<file path="config.mk">
export PLATFORM = asap7
export DESIGN_NAME = uart_rx_os
export DESIGN_NICKNAME = d
export VERILOG_FILES = /design/src/rtl/uart_pkg.sv /design/src/rtl/uart_baud_tick.sv /design/src/rtl/uart_rx_os.sv
export SDC_FILE = /design/constraint.sdc
export NUM_CORES = 1
export LEC_CHECK = 0
export BUFFER_PORTS_ARGS = -buffer_cell BUFx4_ASAP7_75t_R
export CORE_ASPECT_RATIO = 0.7
export CORE_MARGIN = 3
export CORE_UTILIZATION = 45
export CORNER = TC
export CTS_BUF_LIST = BUFx16f_ASAP7_75t_R
export DETAILED_ROUTE_END_ITERATION = 12
export PLACE_DENSITY = 0.68
export SLEW_MARGIN = 20
export SYNTH_ARGS = -nofsm -noshare
export SYNTH_HDL_FRONTEND = slang
export SYNTH_SLANG_ARGS = --single-unit
</file>
<file path="constraint.sdc">
# times in ps, capacitances in fF
create_clock -name clk -period 470 [get_ports clk]
set_input_delay 23.5 -clock clk [delete_from_list [all_inputs] [get_ports clk]]
set_output_delay 23.5 -clock clk [all_outputs]
set_load 5 [all_outputs]
</file>
<file path="src/rtl/uart_pkg.sv">
// Shared types and constants for the oversampled UART blocks.
//   parity_e        : runtime parity selection (cfg_parity encoding)
//   uart_rx_state_e : receiver FSM states
//   OS_RATE / SAMPLE_* : oversampling rate and majority-vote sample points
package uart_pkg;

  typedef enum logic [1:0] {
    PAR_NONE  = 2'd0,
    PAR_ODD   = 2'd1,
    PAR_EVEN  = 2'd2,
    PAR_NONE2 = 2'd3
  } parity_e;

  localparam int unsigned OS_RATE    = 16;
  localparam int unsigned SAMPLE_LO  = 7;
  localparam int unsigned SAMPLE_MID = 8;
  localparam int unsigned SAMPLE_HI  = 9;

  typedef enum logic [2:0] {
    IDLE,
    START,
    DATA,
    PARITY,
    STOP,
    STOP2,
    WAIT_HIGH
  } uart_rx_state_e;

  function automatic logic maj3(logic a, logic b, logic c);
    return (a & b) | (a & c) | (b & c);
  endfunction

endpackage

</file>
<file path="src/rtl/uart_baud_tick.sv">
// Oversample tick generator: a prescaler counting 0..div and a 4-bit subtick counter
// that advances (wrapping 15->0) on each tick.
//   clk, rst_n : clock, asynchronous active-low reset
//   clear      : restart prescaler and subtick from 0 (no tick in this cycle)
//   div        : tick every div+1 clocks
//   tick       : one-cycle strobe when the prescaler reaches div
//   subtick    : current subtick position within the bit
module uart_baud_tick #(
  parameter int unsigned DIV_WIDTH = 16
) (
  input  logic                 clk,
  input  logic                 rst_n,
  input  logic                 clear,
  input  logic [DIV_WIDTH-1:0] div,
  output logic                 tick,
  output logic [3:0]           subtick
);

  logic [DIV_WIDTH-1:0] cnt_q, cnt_d;
  logic [3:0]           sub_q, sub_d;

  assign tick    = !clear && (cnt_q == div);
  assign subtick = sub_q;

  always_comb begin
    cnt_d = cnt_q + DIV_WIDTH'(1);
    sub_d = sub_q;
    if (clear) begin
      cnt_d = '0;
      sub_d = '0;
    end else if (tick) begin
      cnt_d = '0;
      sub_d = sub_q + 4'd1;
    end
  end

  always_ff @(posedge clk or negedge rst_n) begin
    if (!rst_n) begin
      cnt_q <= '0;
      sub_q <= '0;
    end else begin
      cnt_q <= cnt_d;
      sub_q <= sub_d;
    end
  end

endmodule

</file>
<file path="src/rtl/uart_rx_os.sv">
// 16x-oversampling UART receiver with runtime divisor/parity/stop configuration,
// 3-sample majority vote per bit and a single-entry valid/ready output register.
//   clk, rst_n        : clock, asynchronous active-low reset
//   cfg_div           : oversample tick every cfg_div+1 clocks (latched at start edge)
//   cfg_parity        : 0/3 none, 1 odd, 2 even (latched at start edge)
//   cfg_stop2         : expect two stop bits (latched at start edge)
//   rx_in             : asynchronous serial line, idle high
//   m_valid/m_ready   : output handshake; m_data and flags describe the held frame
//   m_parity_err      : parity mismatch
//   m_frame_err       : a required stop bit was low (also set on break)
//   m_break           : data, parity and first stop bit all low
//   overrun           : one-cycle pulse when a completed frame could not be stored
//   busy              : FSM not idle
module uart_rx_os
  import uart_pkg::*;
#(
  parameter int unsigned DATA_BITS   = 8,
  parameter int unsigned DIV_WIDTH   = 16,
  parameter int unsigned SYNC_STAGES = 2
) (
  input  logic                 clk,
  input  logic                 rst_n,
  input  logic [DIV_WIDTH-1:0] cfg_div,
  input  logic [1:0]           cfg_parity,
  input  logic                 cfg_stop2,
  input  logic                 rx_in,
  output logic                 m_valid,
  input  logic                 m_ready,
  output logic [DATA_BITS-1:0] m_data,
  output logic                 m_parity_err,
  output logic                 m_frame_err,
  output logic                 m_break,
  output logic                 overrun,
  output logic                 busy
);

  localparam int unsigned CntW = $clog2(DATA_BITS + 1);
  // The tick that moves subtick to N sees subtick == N-1 beforehand.
  localparam logic [3:0] SubLo   = 4'(SAMPLE_LO - 1);
  localparam logic [3:0] SubMid  = 4'(SAMPLE_MID - 1);
  localparam logic [3:0] SubHi   = 4'(SAMPLE_HI - 1);
  localparam logic [3:0] SubLast = 4'(OS_RATE - 1);

  // Input synchroniser, preset to idle level.
  logic [SYNC_STAGES-1:0] sync_q;
  logic                   rx_s, rx_prev_q;

  always_ff @(posedge clk or negedge rst_n) begin
    if (!rst_n) begin
      sync_q    <= '1;
      rx_prev_q <= 1'b1;
    end else begin
      sync_q    <= {sync_q[SYNC_STAGES-2:0], rx_in};
      rx_prev_q <= rx_s;
    end
  end

  assign rx_s = sync_q[SYNC_STAGES-1];

  uart_rx_state_e       state_q, state_d;
  logic [DIV_WIDTH-1:0] div_q, div_d;
  parity_e              par_q, par_d;
  logic                 stop2_q, stop2_d;
  logic                 s_lo_q, s_mid_q;
  logic [DATA_BITS-1:0] shift_q, shift_d;
  logic [CntW-1:0]      bit_cnt_q, bit_cnt_d;
  logic                 par_bit_q, par_bit_d;
  logic                 stop1_q, stop1_d;
  logic                 pe_q, pe_d;
  logic                 fe_q, fe_d;

  logic       start_edge, tick, decide, wrap, bit_val, par_en;
  logic [3:0] subtick;
  logic       done, done_brk, stop1_now;

  assign start_edge = (state_q == IDLE) && rx_prev_q && !rx_s;
  assign decide     = tick && (subtick == SubHi);
  assign wrap       = tick && (subtick == SubLast);
  assign bit_val    = maj3(s_lo_q, s_mid_q, rx_s);
  assign par_en     = (par_q == PAR_ODD) || (par_q == PAR_EVEN);

  uart_baud_tick #(
    .DIV_WIDTH (DIV_WIDTH)
  ) u_baud_tick (
    .clk     (clk),
    .rst_n   (rst_n),
    .clear   (start_edge),
    .div     (div_q),
    .tick    (tick),
    .subtick (subtick)
  );

  always_ff @(posedge clk or negedge rst_n) begin
    if (!rst_n) begin
      s_lo_q  <= 1'b1;
      s_mid_q <= 1'b1;
    end else begin
      if (tick && (subtick == SubLo))  s_lo_q  <= rx_s;
      if (tick && (subtick == SubMid)) s_mid_q <= rx_s;
    end
  end

  always_comb begin
    state_d   = state_q;
    div_d     = div_q;
    par_d     = par_q;
    stop2_d   = stop2_q;
    shift_d   = shift_q;
    bit_cnt_d = bit_cnt_q;
    par_bit_d = par_bit_q;
    stop1_d   = stop1_q;
    pe_d      = pe_q;
    fe_d      = fe_q;
    done      = 1'b0;

    case (state_q)
      IDLE: begin
        if (start_edge) begin
          state_d   = START;
          div_d     = cfg_div;
          par_d     = parity_e'(cfg_parity);
          stop2_d   = cfg_stop2;
          bit_cnt_d = '0;
          pe_d      = 1'b0;
          fe_d      = 1'b0;
        end
      end
      START: begin
        if (decide && bit_val) begin
          state_d = IDLE;
        end else if (wrap) begin
          state_d = DATA;
        end
      end
      DATA: begin
        if (decide) begin
          shift_d   = {bit_val, shift_q[DATA_BITS-1:1]};
          bit_cnt_d = bit_cnt_q + CntW'(1);
          if (bit_cnt_q == CntW'(DATA_BITS - 1)) begin
            state_d = par_en ? PARITY : STOP;
          end
        end
      end
      PARITY: begin
        if (decide) begin
          par_bit_d = bit_val;
          // XOR of data and parity bit is 1 when the total ones count is odd.
          pe_d      = (par_q == PAR_ODD) ? !(^shift_q ^ bit_val) : (^shift_q ^ bit_val);
          state_d   = STOP;
        end
      end
      STOP: begin
        if (decide) begin
          stop1_d = bit_val;
          fe_d    = fe_q | !bit_val;
          if (stop2_q) begin
            state_d = STOP2;
          end else begin
            done    = 1'b1;
            state_d = bit_val ? IDLE : WAIT_HIGH;
          end
        end
      end
      STOP2: begin
        if (decide) begin
          fe_d    = fe_q | !bit_val;
          done    = 1'b1;
          state_d = bit_val ? IDLE : WAIT_HIGH;
        end
      end
      WAIT_HIGH: begin
        if (rx_s) state_d = IDLE;
      end
      default: state_d = IDLE;
    endcase
  end

  assign stop1_now = (state_q == STOP) ? bit_val : stop1_q;
  assign done_brk  = (shift_q == '0) && !(par_en && par_bit_q) && !stop1_now;

  always_ff @(posedge clk or negedge rst_n) begin
    if (!rst_n) begin
      state_q   <= IDLE;
      div_q     <= '0;
      par_q     <= PAR_NONE;
      stop2_q   <= 1'b0;
      shift_q   <= '0;
      bit_cnt_q <= '0;
      par_bit_q <= 1'b0;
      stop1_q   <= 1'b1;
      pe_q      <= 1'b0;
      fe_q      <= 1'b0;
    end else begin
      state_q   <= state_d;
      div_q     <= div_d;
      par_q     <= par_d;
      stop2_q   <= stop2_d;
      shift_q   <= shift_d;
      bit_cnt_q <= bit_cnt_d;
      par_bit_q <= par_bit_d;
      stop1_q   <= stop1_d;
      pe_q      <= pe_d;
      fe_q      <= fe_d;
    end
  end

  // Output holding register: a freed or empty slot takes the frame, otherwise it is dropped.
  logic m_valid_q, m_valid_d, load, overrun_q;

  assign load      = done && (!m_valid_q || m_ready);
  assign m_valid_d = load ? 1'b1 : ((m_valid_q && m_ready) ? 1'b0 : m_valid_q);

  always_ff @(posedge clk or negedge rst_n) begin
    if (!rst_n) begin
      m_valid_q    <= 1'b0;
      overrun_q    <= 1'b0;
      m_data       <= '0;
      m_parity_err <= 1'b0;
      m_frame_err  <= 1'b0;
      m_break      <= 1'b0;
    end else begin
      m_valid_q <= m_valid_d;
      overrun_q <= done && !load;
      if (load) begin
        m_data       <= shift_q;
        m_parity_err <= pe_q;
        m_frame_err  <= fe_d | done_brk;
        m_break      <= done_brk;
      end
    end
  end

  assign m_valid = m_valid_q;
  assign overrun = overrun_q;
  assign busy    = (state_q != IDLE);

endmodule

</file>
==> impl_metrics.ini, run 1 <==
[power]
power.net_switching_uw = 241
internal_power_uw = 472
clkPwrFrac_pct = 31.1
power_frac_seq_pct = 35.0
comb_power_share_pct = 33.9
power_density_mw_per_mm2 = 10300
ir_worst_vdd_mv = 3.18
sw_frac_of_total_pct = 33.8
p_leak_uw = 0.0518

[yosys]
avgSynthCellArea_sq_um = 0.156
ys_seq_elements = 76
yosysMostFrequentCell = DFFASRHQNx1
synth.area.top_cells = DFFASRHQNx1, XNOR2x2, OA21x2
yosys_most_used_dff = DFFASRHQNx1
async_flop_share_pct = 100
ys_seq_area_share_pct = 50.6
synth.distinct_cells = 30
synthCells = 366
synth_top_area_cell = DFFASRHQNx1
syn_area_sq_um = 57.0
synth_commonest_cells = DFFASRHQNx1, INVx1, AND3x1
yosysWarnings = 1
synth_top_area_share_pct = 50.6

[critical_path]
cp_num_cells = 7
start_kind = register
crit_fanout = 6
worst-r2r-cell-count = 7
setup.worst_path.end = u_baud_tick.cnt_q[15]
reg2reg_from = u_baud_tick.cnt_q[0]
crit_start = u_baud_tick.cnt_q[0]
worstSetupPathType = reg -> reg
crit_top_cell = OR4x1
crit_path_top_delay_cell = DFFASRHQNx1
path_cells = OR5x1, OR4x1, OR4x1, OR2x2, OR4x1, XOR2x2, AND2x4
arrival_ps = 446
cp.required_ps = 498
crit_buf_inv = 0
r2r-end = u_baud_tick.cnt_q[15]
cp_top_family = simple AND/OR/NAND/NOR gates
rrSetupSlack_ps = 53
critPathMaxStageDelay_ps = 80
endpoint_kind = register

[sta]
relSlewSlack_pct = 39.0
tightest_slew_ps = 195
drv_slew = 0
finalSetupViolCount = 0
period_share_pct = 88.8
max_freq_mhz = 2400
fin_tns_setup_ps = 0
fin_crit_ps = 417
rsz0062_at_grt = false
hold_viol_final = 0
fin_worst_skew_ps = 4.31

[floorplan]
design.core.area_sq_um = 119
rows = 33
ios = 37
fp.dieArea_sq_um = 300
die_h_microns = 15.4
die_w_microns = 19.5
start_util_pct = 47.8

[grt]
use_m3_pct = 7.10
first_global_vias = 3248
grtUsageTotal_pct = 4.49
grt_remaining_overflow = 0
top_usage_layer = M2
use_m4_pct = 2.13
grt_pass1_wl_mm = 1.75
m2_usage_pct = 11.5
grt_max_degree = 77

[layout]
fin_cells = 550
drive_gt1_share_pct = 28.9
syn_to_final_growth_pct = 20.8
diodes = 0
fin_nets = 502

[flow_run]
cap_violations = 0

[drt]
first_pass_iters = 3
drc = 0
drtAntennaViolNets = 0
avgViaCountPerCell = 6.79
drt_iter0_drc = 78
avgRoutedWirePerCell_microns = 2.05
vias = 3735
drt_wl_total_mm = 1.13

[run_status]
outcome = finished, final reports clean

[min_path]
hold_class = in -> reg

[clocking]
numCtsBuffers = 9
path_clk_slew_ps = 12
postCtsSetupBuffers = 0
tritoncts = done
cts_sinks = 76
ctsResizeCount = 0
clock_latency_ps = 48
clock_path_buffers = 2
htree_levels = 3
cts-root-buf = BUFx16f

[place]
gp_congestion = 0.551
dp.cells = 533
hpwl_microns = 837
port_buffers = 36
==> power by group through the flow <==
stage / Sequential [uW] / Clock (uW) / Combinational [uW]
after floorplan: 238 / 0 / 218
after global placement: 251 / 0 / 240
after detailed placement: 252 / 0 / 239
after CTS: 249 / 223 / 241
after global routing: 253 / 231 / 253
final: 250 / 222 / 242
==> cells by family (layout without fill, tap and decap cells) <==
group                     Yosys count  count (layout)  share of synthesized area [%]
and+or+nand+nor                   131             131                           21.0
AOI/OAI and AO/OA                  83              83                           15.6
DFF                                76              76                           50.6
buffers and inverters              44              87                           4.09
xor gates and xnor gates           31              31                           8.72
other                               1              76                         0.0767
==> stage by stage <==
step	power, uW	utilization, %	hold slack, ps	worst slack (ps)	cell area (sq um)
after floorplan	456	-	-3.17	78.4	60.3
after global placement	491	54.6	36.2	68.0	65.2
after detailed placement	491	54.6	36.2	62.1	65.2
after CTS	714	57.7	0.378	57.3	68.9
after global routing	737	57.7	0.657	45.0	68.9
final	713	57.7	2.63	52.6	68.9
==> placed cells by master, fill, tap and decap left out, types with 2 or more instances in the layout <==
master       synthesis  routed
OR3x1               15      15
OA21x2              26      26
OR4x1                6       6
OA211x2              3       3
AND5x1               3       3
XNOR2x2             24      24
AO32x1               2       2
BUFx16f              0       9
INVx2                0       3
NOR2x1              19      19
AOI21x1              7       7
AND2x2              12      12
AND4x1               6       6
XOR2x2               7       7
OR2x2                9       9
OAI21x1              9       9
BUFx3                0       4
AOI22x1              3       3
DFFASRHQNx1         76      76
AND3x1              29      29
INVx1               30      31
TIEHIx1              1      76
NAND2x1             28      28
BUFx4                0      36
INVx4                0       2
OAI22x1              2       2
AO21x1              28      28
==> worst min-delay path by stage <==
stage	start	to	slack (ps)	cells past startpoint
2_1_floorplan	rst_n	rx_prev_q	-3	0
3_3_place_gp	rx_in	sync_q[0]	36	1
3_5_place_dp	rx_in	sync_q[0]	36	1
4_1_cts	rx_in	sync_q[0]	0.4	2
5_1_grt	rx_in	sync_q[0]	0.7	2
6_report	rx_in	sync_q[0]	3	2
==> cell type report <==
cell class / instances / area, sq um
clock buffer: 9 / 2.89
fill: 635 / 50.4
inverter: 30 / 1.31
clock inverter: 7 / 0.714
multi-input combinational: 245 / 25.8
timing repair buffer: 41 / 4.10
sequential: 76 / 28.8
tie: 76 / 3.32
tap: 66 / 1.92
==> metal layers <==
metal / vias to the layer above / wire [microns]
M1: 1387 / -
M2: 2115 / 495
M3: 203 / 461
M4: 30 / 125
M5: 0 / 42
M6: 0 / 0
M7: - / 0
==> repair_timing <==
action | CTS | global route
hold endpoints to repair | 1 | 0
endpoints found under the setup margin | 0 | 0
hold buffers | 1 | 0
==> registers in the layout, summed over array words and instances, names as in the netlist <==
signal and flops:
div_q 16, u_baud_tick.cnt_q 16, m_data 8, shift_q 8, bit_cnt_q 4, u_baud_tick.subtick 4
state_q 3, par_q 2, sync_q 2, fe_q 1, m_break 1, m_frame_err 1
m_parity_err 1, m_valid 1, overrun 1, par_bit_q 1, pe_q 1, rx_prev_q 1
s_lo_q 1, s_mid_q 1, stop1_q 1, stop2_q 1
(Power assumes the default switching activity.)
==> inputs of run 2 (changes only) <==
--- a/config.mk
+++ b/config.mk
@@ -12,7 +12,7 @@
 export CORNER = TC
 export CTS_BUF_LIST = BUFx16f_ASAP7_75t_R
 export DETAILED_ROUTE_END_ITERATION = 12
-export PLACE_DENSITY = 0.68
+export PLACE_DENSITY_LB_ADDON = 0.25
 export SLEW_MARGIN = 20
 export SYNTH_ARGS = -nofsm -noshare
 export SYNTH_HDL_FRONTEND = slang
==> impl_metrics.ini, run 2 (synthesis results as in run 1) <==
[place]
port_buffers = 36
place_ws_ps = 57.9
gp_congestion = 0.549
hpwl_microns = 831

[critical_path]
arrival_ps = 447
crit_fanout = 20
start_kind = register
r2r-end = m_break
reg2reg_from = u_baud_tick.cnt_q[1]
endpoint_kind = register
worstSetupPathType = reg -> reg
rrSetupSlack_ps = 51
cp.required_ps = 498
worst-r2r-cell-count = 8

[clocking]
path_clk_slew_ps = 10
postCtsSetupBuffers = 0
clock_latency_ps = 48
htree_levels = 3
cts-root-buf = BUFx16f
tritoncts = done
cts_sinks = 76
clock_path_buffers = 2
numCtsBuffers = 9

[grt]
grt_pass1_wl_mm = 1.76
grtUsageTotal_pct = 4.49
grt_max_degree = 77
grt_remaining_overflow = 0
first_global_vias = 3260

[flow_run]
cap_violations = 0

[layout]
diodes = 0
drive_gt1_share_pct = 28.8
reg.largest.list = div_q (16), u_baud_tick.cnt_q (16)
mostFrequentLayoutCells = DFFASRHQNx1, TIEHIx1, BUFx4
syn_to_final_growth_pct = 20.2
fin_nets = 502

[run_status]
outcome = finished, final reports clean

[sta]
drv_slew = 0
max_freq_mhz = 2390
worst_slack_ps = 50.8
fin_worst_skew_ps = 3.93
fin_tns_setup_ps = 0
relSlewSlack_pct = 35.9
finalSetupViolCount = 0
fin_crit_ps = 419
tightest_slew_ps = 205
hold_viol_final = 0
period_share_pct = 89.2
rsz0062_at_grt = false

[power]
ir_worst_vdd_mv = 3.87
p_leak_uw = 0.0516
power_density_mw_per_mm2 = 10300

[floorplan]
rows = 33
die_h_microns = 15.4
die_w_microns = 19.5
start_util_pct = 47.8
design.core.area_sq_um = 119
fp.dieArea_sq_um = 300
ios = 37

[drt]
avgViaCountPerCell = 6.83
drt_iter0_drc = 110
drtAntennaViolNets = 0
drc = 0
wl_m3_microns = 467
vias = 3743
avgRoutedWirePerCell_microns = 2.03
drt_wl_total_mm = 1.11
wl_m4_microns = 121
m2Wirelength_microns = 480
first_pass_iters = 4

[min_path]
hold_class = in -> reg
hp-start = rx_in
hold_depth = 2
hold-path-endpoint = sync_q[0]
-- run 2: cell types whose count changed in the layout (fill, tap and decap cells not counted) --
cell          previous run  this run
INVx1                   31        30
CKINVDCx5p33             1         0
INVx3                    0         1
INVx2                    3         2
-- run 2: critical path, stage by stage (launching register included) --
cell and delay, ps:
DFFASRHQNx1 77, XNOR2x2 38, AND4x1 30, AND5x1 51, AND4x1 60, BUFx3 37
AND2x2 55, AND2x2 31, AO21x1 15
-- run 2: worst max-delay path by stage --
stage,depth (start not counted),from,end,slack [ps]
floorplan,7,u_baud_tick.cnt_q[0],u_baud_tick.cnt_q[15],78
global placement,7,u_baud_tick.cnt_q[0],u_baud_tick.cnt_q[15],64
detailed placement,8,u_baud_tick.cnt_q[1],m_break,58
CTS,8,u_baud_tick.cnt_q[1],m_break,53
global route,8,u_baud_tick.cnt_q[8],m_break,41
finish,8,u_baud_tick.cnt_q[1],m_break,51
-- run 2: metrics by stage --
stage / instances / util [%] / area (sq um) / hold WS (ps) / power, uW
finish: 548 / 57.4 / 68.5 / 2.98 / 707
global route: 548 / 57.4 / 68.5 / 0.0204 / 730
CTS: 548 / 57.4 / 68.5 / 0.894 / 708
detailed placement: 533 / 54.6 / 65.2 / 36.2 / 491
global placement: 533 / 54.6 / 65.2 / 36.1 / 489
floorplan: 441 / - / 60.3 / -3.17 / 456
-- run 2: area by class of cell --
cell class,instances,area [sq um]
fill,621,50.8
timing repair buffer,41,4.10
clock inverter,5,0.365
multi-input combinational,245,25.8
clock buffer,9,2.89
tap,66,1.92
inverter,30,1.31
tie,76,3.32
sequential,76,28.8
-- run 2: timing repair --
| item | 4_1_cts | 5_1_grt |
|---|---|---|
| resized for setup | 0 | 0 |
| hold buffers | 1 | 0 |
| endpoints found under the hold margin | 1 | 0 |
-- run 2: metal layers --
metal  GRT usage, %  vias up  part of all wire, %
M7                0        -                    0
M6                0        0                    0
M5             1.37        0                  3.6
M4             2.08       32                   11
M3             7.38      231                   42
M2             11.3     2095                   43
M1                -     1385                    -
-- run 2: report_power, final --
part	total [uW]	internal (uW)	switching [uW]	leakage, uW
Combinational	242	137	104	0.0350
Clock	215	135	80.6	0.00499
Sequential	250	198	51.9	0.0117
==> inputs of run 3 (changes only) <==
--- a/config.mk
+++ b/config.mk
@@ -7,12 +7,12 @@
 export LEC_CHECK = 0
 export BUFFER_PORTS_ARGS = -buffer_cell BUFx4_ASAP7_75t_R
 export CORE_ASPECT_RATIO = 0.7
-export CORE_MARGIN = 3
+export CORE_MARGIN = 2
 export CORE_UTILIZATION = 45
 export CORNER = TC
 export CTS_BUF_LIST = BUFx16f_ASAP7_75t_R
 export DETAILED_ROUTE_END_ITERATION = 12
-export PLACE_DENSITY_LB_ADDON = 0.25
+export PLACE_DENSITY = 0.65
 export SLEW_MARGIN = 20
 export SYNTH_ARGS = -nofsm -noshare
 export SYNTH_HDL_FRONTEND = slang
==> impl_metrics.ini, run 3 (synthesis results as in run 1) <==
[place]
gp_congestion = 0.550
hpwl_microns = 780
place_ws_ps = 59.3
port_buffers = 36

[critical_path]
endpoint_kind = register
crit_fanout = 6
worstSetupPathType = reg -> reg
start_kind = register
cp.required_ps = 499
arrival_ps = 443

[floorplan]
die_h_microns = 13.4
design.core.area_sq_um = 123
ios = 37
die_w_microns = 17.5
fp.dieArea_sq_um = 234
rows = 34
start_util_pct = 46.4

[layout]
reg.largest.list = div_q (16), u_baud_tick.cnt_q (16)
multi_input_area_sq_um = 25.8
regArea_sq_um = 28.8
postLayoutCoreUtil_pct = 55.9
diodes = 0
syn_to_final_growth_pct = 20.6
drive_gt1_share_pct = 28.9
mostFrequentLayoutCells = DFFASRHQNx1, TIEHIx1, BUFx4
fin_nets = 502
nFillCells = 615

[clocking]
path_clk_slew_ps = 11
clock_path_buffers = 2
htree_levels = 3
ctsResizeCount = 0
cts_sinks = 76
cts_hold_buf = 2
numCtsBuffers = 9
clock_latency_ps = 49
postCtsSetupBuffers = 0
tritoncts = done
cts-root-buf = BUFx16f

[sta]
fin_crit_ps = 414
hold_viol_final = 0
tightest_slew_ps = 205
worst_slack_ps = 56.3
rsz0062_at_grt = false
max_freq_mhz = 2420
fin_tns_setup_ps = 0
finalSetupViolCount = 0
period_share_pct = 88.0
relSlewSlack_pct = 35.8
drv_slew = 0
fin_worst_skew_ps = 4.86

[power]
power_density_mw_per_mm2 = 10400
ir_worst_vdd_mv = 2.99
p_leak_uw = 0.0517

[drt]
first_pass_iters = 2
avgViaCountPerCell = 6.80
vias = 3755
avgRoutedWirePerCell_microns = 1.94
drtAntennaViolNets = 0
drt_wl_total_mm = 1.07
drc = 0
drt_iter0_drc = 136

[flow_run]
cap_violations = 0

[grt]
first_global_vias = 3425
grt_pass1_wl_mm = 1.76
grtUsageTotal_pct = 5.81
grt_max_degree = 77
grt_remaining_overflow = 0

[run_status]
outcome = finished, final reports clean

[min_path]
hold_class = in -> async
## run 3: metrics by stage
stage	total power, uW	std cells	area, sq um	hold slack, ps
5_1_grt	739	552	68.7	2.88
6_report	714	552	68.7	3.94
2_1_floorplan	456	441	60.3	-3.17
3_5_place_dp	492	534	65.2	36.3
4_1_cts	716	552	68.7	1.93
3_3_place_gp	490	534	65.2	36.2
## run 3: final cells by class
type	instances	area share [%]
clock buffers	9	4.20
clock inverters	7	0.785
inverters	30	1.91
multi-input cells	245	37.5
flip-flops and latches	76	41.9
well taps	68	2.88
tie cells	76	4.84
repair buffers	41	5.94
## run 3: final timing paths
kind,start,end,slack (ps),cells past startpoint
setup / recovery,u_baud_tick.cnt_q[0],u_baud_tick.cnt_q[15],56,7
hold / removal,rst_n,m_data[0],4,1
setup reg to reg,u_baud_tick.cnt_q[0],u_baud_tick.cnt_q[15],56,7
hold reg to reg,sync_q[0],sync_q[1],48,1
max in group asynchronous,rst_n,stop1_q,363,1
min in group clk,cfg_div[1],div_q[1],5,2
## run 3: layer usage
layer  wire, microns  vias to the layer above  share of wire, %  global-route usage [%]
M1                 -                     1387                 -                       -
M2               468                     2116                44                    14.8
M3               473                      215                44                    9.93
M4               110                       37                10                    2.62
M5                20                        0               1.9                    1.30
M6                 0                        0                 0                       0
M7                 0                        -                 0                       0
## run 3: power breakdown
group	internal (uW)	switching, uW
registers	198	51.7
clock network	137	85.3
logic	137	105
## run 3: worst max-delay path, cell delays in order (launching register included)
cell         delay (ps)
DFFASRHQNx1          80
OR5x1                68
OR4x1                59
OR4x1                52
OR2x2                35
OR4x1                45
XOR2x2               37
AND2x4               18
